--- config.mk ---
export PLATFORM = asap7
export DESIGN_NAME = bht_branch_predictor
export DESIGN_NICKNAME = d
export VERILOG_FILES = /design/src/rtl/bp_pkg.sv /design/src/rtl/sat_counter2.sv /design/src/rtl/bht_branch_predictor.sv
export SDC_FILE = /design/constraint.sdc
export NUM_CORES = 1
export LEC_CHECK = 0
export BUFFER_PORTS_ARGS = -buffer_cell BUFx2_ASAP7_75t_R
export CORE_MARGIN = 3
export CORE_UTILIZATION = 55
export CORNER = TC
export CTS_CLUSTER_SIZE = 16
export DETAILED_ROUTE_END_ITERATION = 8
export GPL_TIMING_DRIVEN = 0
export PLACE_DENSITY = 0.83
export SETUP_SLACK_MARGIN = 2.0
export SLEW_MARGIN = 10
export SYNTH_ARGS = -nofsm -noshare
export SYNTH_HDL_FRONTEND = slang
export SYNTH_SLANG_ARGS = --single-unit
export TNS_END_PERCENT = 5
--- constraint.sdc ---
# times in ps, capacitances in fF
create_clock -name clk_i -period 515 [get_ports clk_i]
set_input_delay 0 -clock clk_i [delete_from_list [all_inputs] [get_ports clk_i]]
set_output_delay 0 -clock clk_i [all_outputs]
set_load 0.5 [all_outputs]
--- src/rtl/bp_pkg.sv ---
// Shared constants for the branch history table: counter encodings,
// default reset state and the PC bit where the table index starts.
package bp_pkg;

  localparam int unsigned CTR_W      = 2;
  localparam int unsigned PC_W       = 32;
  localparam int unsigned STAT_W     = 32;
  localparam int unsigned PC_IDX_LSB = 2;

  localparam logic [CTR_W-1:0] ST_SNT = 2'b00;
  localparam logic [CTR_W-1:0] ST_WNT = 2'b01;
  localparam logic [CTR_W-1:0] ST_WT  = 2'b10;
  localparam logic [CTR_W-1:0] ST_ST  = 2'b11;

  localparam logic [CTR_W-1:0] INIT_STATE_DEF = ST_ST;

endpackage

--- src/rtl/sat_counter2.sv ---
// Next-state function of a 2-bit saturating taken/not-taken counter.
module sat_counter2
  import bp_pkg::*;
(
  input  logic [CTR_W-1:0] state_i,
  input  logic             taken_i,
  output logic [CTR_W-1:0] next_o
);

  // Step toward strongly taken or strongly not-taken, holding at the ends
  always_comb begin
    next_o = state_i;
    unique case (state_i)
      ST_SNT:  next_o = taken_i ? ST_WNT : ST_SNT;
      ST_WNT:  next_o = taken_i ? ST_WT  : ST_SNT;
      ST_WT:   next_o = taken_i ? ST_ST  : ST_WNT;
      ST_ST:   next_o = taken_i ? ST_ST  : ST_WT;
      default: next_o = state_i;
    endcase
  end

endmodule

--- src/rtl/bht_branch_predictor.sv ---
// Branch history table: 2-bit saturating counters indexed by PC[IDX_W+1:2].
// Combinational lookup from ID, update at the EX resolve edge, plus the
// mispredict flag that drives the IF/ID flush and PC redirect.
// Optional resolved/mispredict statistics counters under BHT_STATS_EN.
module bht_branch_predictor
  import bp_pkg::*;
#(
  parameter int unsigned       ENTRIES    = 16,
  parameter int unsigned       IDX_W      = 4,
  parameter logic [CTR_W-1:0]  INIT_STATE = INIT_STATE_DEF
) (
  input  logic              clk_i,
  input  logic              rst_i,
  input  logic              lookup_valid_i,
  input  logic [PC_W-1:0]   lookup_pc_i,
  output logic              predict_o,
  input  logic              update_valid_i,
  input  logic [PC_W-1:0]   update_pc_i,
  input  logic              update_taken_i,
  input  logic              update_pred_i,
  output logic              mispredict_o
`ifdef BHT_STATS_EN
  ,
  output logic [STAT_W-1:0] stat_branches_o,
  output logic [STAT_W-1:0] stat_mispred_o
`endif
);

  logic [IDX_W-1:0] lookup_idx;
  logic [IDX_W-1:0] update_idx;
  logic [CTR_W-1:0] table_q [ENTRIES];
  logic [CTR_W-1:0] update_cur;
  logic [CTR_W-1:0] entry_d;
  logic             mispredict_c;
  logic             unused_pc_bits;

  assign lookup_idx = lookup_pc_i[PC_IDX_LSB +: IDX_W];
  assign update_idx = update_pc_i[PC_IDX_LSB +: IDX_W];

  // High PC bits and the byte offset only alias into the table
  assign unused_pc_bits = ^{lookup_pc_i[PC_W-1:PC_IDX_LSB+IDX_W],
                            lookup_pc_i[PC_IDX_LSB-1:0],
                            update_pc_i[PC_W-1:PC_IDX_LSB+IDX_W],
                            update_pc_i[PC_IDX_LSB-1:0]};

  // Lookup reads the pre-update value; no write bypass
  assign predict_o    = lookup_valid_i & table_q[lookup_idx][CTR_W-1];
  assign mispredict_c = update_valid_i & (update_taken_i != update_pred_i);
  assign mispredict_o = mispredict_c;

  assign update_cur = table_q[update_idx];

  sat_counter2 u_sat_counter2 (
    .state_i (update_cur),
    .taken_i (update_taken_i),
    .next_o  (entry_d)
  );

  // Counter table: reset wins over a same-edge update
  always_ff @(posedge clk_i) begin
    if (!rst_i) begin
      for (int i = 0; i < int'(ENTRIES); i++) begin
        table_q[i] <= INIT_STATE;
      end
    end else if (update_valid_i) begin
      table_q[update_idx] <= entry_d;
    end
  end

`ifdef BHT_STATS_EN
  logic [STAT_W-1:0] branches_q;
  logic [STAT_W-1:0] branches_d;
  logic [STAT_W-1:0] mispred_q;
  logic [STAT_W-1:0] mispred_d;

  // Saturating event counters
  always_comb begin
    branches_d = branches_q;
    mispred_d  = mispred_q;
    if (update_valid_i && (branches_q != '1)) begin
      branches_d = branches_q + STAT_W'(1);
    end
    if (mispredict_c && (mispred_q != '1)) begin
      mispred_d = mispred_q + STAT_W'(1);
    end
  end

  // Statistics registers
  always_ff @(posedge clk_i) begin
    if (!rst_i) begin
      branches_q <= '0;
      mispred_q  <= '0;
    end else begin
      branches_q <= branches_d;
      mispred_q  <= mispred_d;
    end
  end

  assign stat_branches_o = branches_q;
  assign stat_mispred_o  = mispred_q;
`endif

endmodule
# == Yosys cells after proc, flatten, opt, wreduce, memory -nomap -nowiden ==
# Memories as Yosys holds them, arrays and structs flattened.
# Cells that the tools add are included.
# W data, S select, Z words.
# totals
mem_bits_rw,32
wordCells,21
mem_count,1
output_inout_bits,2
reg_bits,0
input_bits,70
# classes
n_mux,12
reduce_logical,2
n_eq_ne,4
bitwise_logic,2
# mem_list
name,words,word_bits,rd,rd_ports_with_merged_regs,write_ports,line,rtl
table_q,16,2,2,0,16,bht_branch_predictor.sv:31,logic [CTR_W-1:0] table_q [ENTRIES];
# ops
op,n
$pmux W2 S4,1
$mux W1,7
$mux W2,3
$eq A2 B2 Y1 const B,2
$mux W4,1
$and A1 B1 Y1,2
$eq A2 B1 Y1 const B,1
$logic_not A2 Y1,1
$reduce_or A2 Y1,1
$ne A1 B1 Y1,1

# == Logic depth before layout (Yosys ltp) ==
# Gate-level depths: netlist of the first run.
# logic_depth
depth_word,5
ltp_mapped,9
mapped_depth_nobuf,6

# == Modules after synthesis ==
# A second synthesis of the first run with hierarchy kept.
# unflattened
hier_cells,239
area_unflattened_um2,29.860
# modules_own_cells
module,instances,seq_area_each_um2,area_per_inst_um2,cells_per_inst
bht_branch_predictor,1,9.331,29.539,236
sat_counter2,1,0.000,0.321,3

# == Worst setup path before layout of the first run ==
# Ideal clock, no wire load.
# synth_path
path_kind,reg2reg
startpoint,memory table_q[11][0]
endpoint,memory table_q[15][1]
required_time_ps,509.3
n_path_buf,1
synth_period_minus_slack_ps,266.7
setup_ps,5.7
t_arrival_ps,261.0
slack_ps,248.3
stages_incl_launch_ff,8
cell_sequence,DFFHQNx1 > NAND2x1 > OA211x2 > OA33x2 > OA211x2 > MAJx2 > BUFx6f > OA21x2
# synth_rtl
element,line
"start, declared",bht_branch_predictor.sv:31

==> results.json, run 1 <==
{
  "status": "finished clean",
  "wl_per_cell_um": 1.855,
  "layout_setup_ws_ps": 226.7,
  "die_y_um": 13.41,
  "finalSetupViolCount": 0,
  "holdWs_ps": 2.897,
  "synth_seq_area_share_pct": 30.87,
  "critPathCaptureType": "flop",
  "area_delta_synth_final_pct": 9.890,
  "die_w_um": 13.41,
  "clk_pin_slew_ps": 31,
  "multi_input_area_um2": 16.46,
  "path_max_fanout": 10,
  "p_int_uw": 105.1,
  "drv_cap": 0,
  "rows": 26,
  "synth_fp_nets": 337,
  "hold_class": "in2reg",
  "tightest_slew_ps": 51.38,
  "p_total_uw": 146.6,
  "min_period_over_period_pct": 55.99,
  "critPathKind": "reg2reg",
  "cts.path.max_buffers": 2,
  "ant_nets": 0,
  "die-area_um2": 179.9,
  "reg_top3": "table_q x32",
  "sw_frac_of_total_pct": 28.29,
  "synth.area.top_cells": "DFFHQNx1, OA21x2, NAND2x1",
  "final_util_pct": 64.42,
  "diodes": 0,
  "synthArstFlopShare_pct": 0,
  "yosysMostFrequentCell": "INVx1",
  "fin_nets": 355,
  "initialDrtViolationCount": 61,
  "core_um2": 51.55,
  "largest_register_ffs": 32,
  "vias": 2248,
  "cp.arrival_ps": 340,
  "max_freq_mhz": 3468,
  "hold_viol_final": 0,
  "place_congestion": 0.5325,
  "grt_pass1_vias": 2069,
  "dr.pass1.iters": 2,
  "holdBufCountCts": 0,
  "wl_um": 627,
  "r2r_setup_slack_ps": 227,
  "fin_area_um2": 33.21,
  "grt_max_degree": 11,
  "seq_power_share_pct": 51.0,
  "combinationalPowerShare_pct": 19.2,
  "ys_warn_count": 1,
  "synthSimpleGateAreaFrac_pct": 28.70,
  "grt_remaining_overflow": 0,
  "n_fill_cell": 284,
  "placed_area_um2": 32.54,
  "cts_buffers": 5,
  "synth-compound-area-share_pct": 24.36,
  "p_clk_share_pct": 29.8,
  "ff_latch_area_um2": 9.331,
  "dp_hpwl_um": 496.9,
  "synthAdderAreaFrac_pct": 0.8683,
  "fin_crit_ps": 288.3,
  "final.setup_skew_ps": 4.428,
  "peakVddDrop_v": 0.001082,
  "p_sw_uw": 41.48,
  "start_kind": "flop",
  "drv_slew": 0,
  "clock-sinks": 32,
  "cts_max_level": 2,
  "synth.distinct_cells": 27,
  "dp_slack_ps": 235.0,
  "cts_setup_buffers": 0,
  "synth.largest_area_cell": "DFFHQNx1",
  "initial_core_util_pct": 58.62,
  "cts_resized": 0,
  "synth_xor_area_share_pct": 0.5306,
  "synth_top_area_share_pct": 30.87,
  "maxSlewHeadroom_pct": 83.95,
  "clock_latency_ps": 52,
  "drive_gt1_share_pct": 37.76,
  "netlist_instances": 267,
  "place_inst": 330,
  "p_per_area_nw_per_um2": 4415,
  "root_buffer": "BUFx2",
  "tritoncts": "done",
  "final_cells": 338,
  "track_usage_pct": 4.171,
  "synth_comb_area_leader": "simple AND/OR/NAND/NOR gates",
  "synthTopCellsByCount": "INVx1, NAND2x1, AND3x1, OA21x2, DFFHQNx1",
  "grt_setup_unrepaired": "no",
  "largest-register": "table_q",
  "ioPinCount": 72,
  "drc_errors": 0,
  "synth-main-ff-cell": "DFFHQNx1",
  "syn_area_um2": 30.22,
  "synth-seq-cells": 32,
  "port_buffers": 11,
  "avgSynthCellArea_um2": 0.1132,
  "grt_pass1_wl_um": 967,
  "cp.required_ps": 566,
  "fin_tns_setup_ps": 0,
  "via_per_inst": 6.651,
  "leakage_nw": 30.67
}
-- area by class of cell --
| type | count | share of cell area (%) |
|---|---|---|
| Sequential cell | 32 | 28.09 |
| Multi-Input combinational cell | 164 | 49.56 |
| Buffer | 15 | 5.882 |
| Inverter | 56 | 7.463 |
| Clock buffer | 7 | 1.800 |
| Clock inverter | 1 | 0.2195 |
| Timing Repair Buffer | 11 | 2.414 |
| Tap cell | 52 | 4.565 |
-- placed cells by master, fill, tap and decap left out --
master / count
INVx1: 54
NAND2x1: 38
AND3x1: 33
OA21x2: 33
DFFHQNx1: 32
OA211x2: 23
BUFx2: 21
OR3x1: 9
AND2x2: 7
BUFx4f: 4
OA33x2: 4
BUFx12f: 3
AND4x1: 3
BUFx3: 2
INVx2: 2
NOR3x1: 2
AOI21x1: 2
AOI211x1: 2
MAJx2: 2
BUFx6f: 2
XOR2x2: 1
OR2x2: 1
OR4x1: 1
BUFx4: 1
NOR2x1: 1
OA22x2: 1
NAND3x1: 1
INVx3: 1
-- critical path, stage by stage, from the launching register on --
cell and delay [ps]:
DFFHQNx1 62, NAND2x1 14, OA211x2 40, OA33x2 40
OA211x2 39, MAJx2 39, BUFx6f 26, OA21x2 25
-- worst paths after layout --
path	start	depth (start not counted)	to
worst min register to register	table_q[15][1]	2	table_q[15][1]
worst max-delay path	table_q[10][0]	7	table_q[3][1]
worst max register to register	table_q[10][0]	7	table_q[3][1]
worst min-delay path	rst_i	4	table_q[0][0]
-- power by group through the flow --
stage	sequential [mW]	clock, mW	combinational [mW]
final	0.0748	0.0437	0.0282
after global routing	0.0748	0.0461	0.0292
after detailed placement	0.0779	0	0.0280
after global placement	0.0779	0	0.0279
after CTS	0.0748	0.0437	0.0281
after floorplan	0.0778	0	0.0230
-- cells by family (layout without fill, tap and decap cells) --
family | after synthesis | count (layout)
fa+ha+maj | 2 | 2
xor+xnor | 1 | 1
compound gates | 65 | 65
buf+inv | 71 | 90
flops | 32 | 32
simple gates | 96 | 96
-- layer usage --
metal	up-vias	GRT usage (%)	routed length, um
M7	-	0	0
M5	0	1.501	23
M6	0	0	0
M1	923	-	-
M2	1177	8.838	231
M3	131	8.267	297
M4	17	1.566	74
Power figures use the tool's default switching activity.
==> run 2, diff against run 1 <==
CORE_UTILIZATION = 48   (was 55)
PLACE_DENSITY = 0.77   (was 0.83)
clock period = 240 ps   (was 515 ps; I/O delays follow)
==> run 2 against run 1 <==
  * The run now ends with negative setup slack unresolved
  * Sequential power is 110% higher
  * Sequential cell count stayed put
  * Clock power is 130% higher
  * Clock skew is 1.7 ps higher
  * Die area is 7.9% higher
  * Fmax is 3.0% higher
  * Critical path depth stayed put
  * Wire length is 4.0% higher
==> results.json, run 2 (synthesized netlist as in run 1, its figures left out) <==
{
  "r2r_setup_slack_ps": -40,
  "die_y_um": 13.94,
  "mostFrequentLayoutCells": "INVx1, NAND2x1, AND3x1, OA21x2, DFFHQNx1",
  "largest-register": "table_q",
  "clock_latency_ps": 53,
  "grt_pass1_vias": 2110,
  "area_delta_synth_final_pct": 12.30,
  "vias": 2299,
  "peakVddDrop_v": 0.002123,
  "ioPinCount": 72,
  "cts.path.max_buffers": 2,
  "finalSetupViolCount": 33,
  "die_w_um": 13.94,
  "critPathKind": "reg2reg",
  "grt_remaining_overflow": 0,
  "final.setup_skew_ps": 6.097,
  "placed_area_um2": 32.66,
  "critPathCaptureType": "flop",
  "combinationalPowerShare_pct": 19.7,
  "fin_area_um2": 33.94,
  "seq_power_share_pct": 49.3,
  "grt_pass1_wl_um": 1020,
  "rows": 28,
  "cts_max_level": 2,
  "core_um2": 59.60,
  "root_buffer": "BUFx2",
  "grt_setup_unrepaired": "yes",
  "p_total_uw": 325.6,
  "p_sw_uw": 91.19,
  "grt_max_degree": 11,
  "max_freq_mhz": 3572,
  "clock-sinks": 32,
  "p_int_uw": 234.3,
  "cp.required_ps": 289,
  "via_per_inst": 6.625,
  "m2_usage_pct": 9.668,
  "drv_cap": 0,
  "place_congestion": 0.5513,
  "hold_viol_final": 0,
  "sw_frac_of_total_pct": 28.01,
  "maxSlewHeadroom_pct": 83.95,
  "clk_pin_slew_ps": 35,
  "initialDrtViolationCount": 62,
  "reg_top3": "table_q x32",
  "dp_hpwl_um": 486.1,
  "largest_register_ffs": 32,
  "cp.arrival_ps": 329,
  "start_kind": "flop",
  "path_max_fanout": 6,
  "drc_errors": 0,
  "hold_class": "in2reg",
  "grtUsagem4_pct": 1.381,
  "grt.m3_usage_pct": 7.280,
  "violations": "negative setup slack",
  "p_per_area_nw_per_um2": 9592,
  "die-area_um2": 194.2,
  "tritoncts": "done",
  "leakage_nw": 31.91,
  "mostFrequentLayoutCell": "INVx1",
  "fin_crit_ps": 280.0,
  "dr.pass1.iters": 4,
  "layout_setup_ws_ps": -39.96,
  "port_buffers": 11,
  "wl_um": 652,
  "initial_core_util_pct": 50.71,
  "min_period_over_period_pct": 116.6,
  "p_clk_share_pct": 31.0,
  "drv_slew": 0,
  "ant_nets": 0,
  "status": "complete, but fails checks",
  "track_usage_pct": 4.037,
  "gr-max-usage-layer": "M2",
  "drive_gt1_share_pct": 38.83,
  "tightest_slew_ps": 51.37,
  "cts_buffers": 5,
  "wl_per_cell_um": 1.879,
  "diodes": 0,
  "fin_nets": 360
}
-- run 2: cell types whose count changed in the layout (fill, tap and decap cells not counted) --
cell / delta
AND2x4: +1
BUFx6f: +1
BUFx4f: -2
BUFx10: +1
BUFx3: +5
AND2x2: -1
-- run 2: per-layer routing --
layer | wire [um] | up-vias
M7 | 0 | -
M6 | 0 | 0
M5 | 22 | 0
M4 | 53 | 17
M3 | 292 | 124
M2 | 283 | 1225
M1 | - | 933
-- run 2: worst max-delay path, cell delays in order (launching register included) --
cell	delay [ps]
DFFHQNx1	62
NAND2x1	10
OA211x2	39
OA33x2	41
OA211x2	39
MAJx2	36
BUFx6f	23
OA21x2	24
-- run 2: final cells by class --
type	instances	area, um^2
Inverter	56	2.479
Multi-Input combinational cell	164	16.52
Clock inverter	1	0.07290
Fill cell	345	25.66
Buffer	15	1.954
Sequential cell	32	9.331
Tap cell	56	1.633
Clock buffer	7	0.6415
Timing Repair Buffer	16	1.312
-- run 2: worst paths after layout --
check                           cells past startpoint             end            from
worst min-delay path                                4   table_q[1][0]           rst_i
worst max-delay path                                7   table_q[1][1]  table_q[11][0]
worst max register to register                      7   table_q[1][1]  table_q[11][0]
worst min register to register                      3  table_q[15][0]  table_q[15][0]
-- run 2: what timing repair did --
| item | in CTS | in global routing |
|---|---|---|
| setup buffers | 4 | 0 |
| gates cloned | 1 | 0 |
| resized for setup | 3 | 0 |
| setup endpoints to repair | 33 | 33 |
| hold buffers | 0 | 0 |
| pin swaps | 6 | 2 |
-- run 2: metrics by stage --
step	util, %	hold WS [ps]	setup slack, ps	cells	TNS (ps)
after detailed placement	54.79	46.71	-39.26	334	-906.8
after floorplan	-	12.56	-23.97	267	-450.3
after global placement	54.79	46.46	-38.68	334	-883.0
after CTS	56.95	2.358	-37.93	347	-957.4
after global routing	56.95	2.238	-45.91	347	-1187
final	56.95	3.347	-39.96	347	-1048
-- run 2: power by group through the flow --
stage	Sequential, mW	Combinational (mW)	Clock (mW)
2_1_floorplan	0.167	0.0493	0
3_3_place_gp	0.167	0.0604	0
3_5_place_dp	0.167	0.0607	0
4_1_cts	0.160	0.0641	0.101
5_1_grt	0.160	0.0668	0.106
6_report	0.160	0.0643	0.101
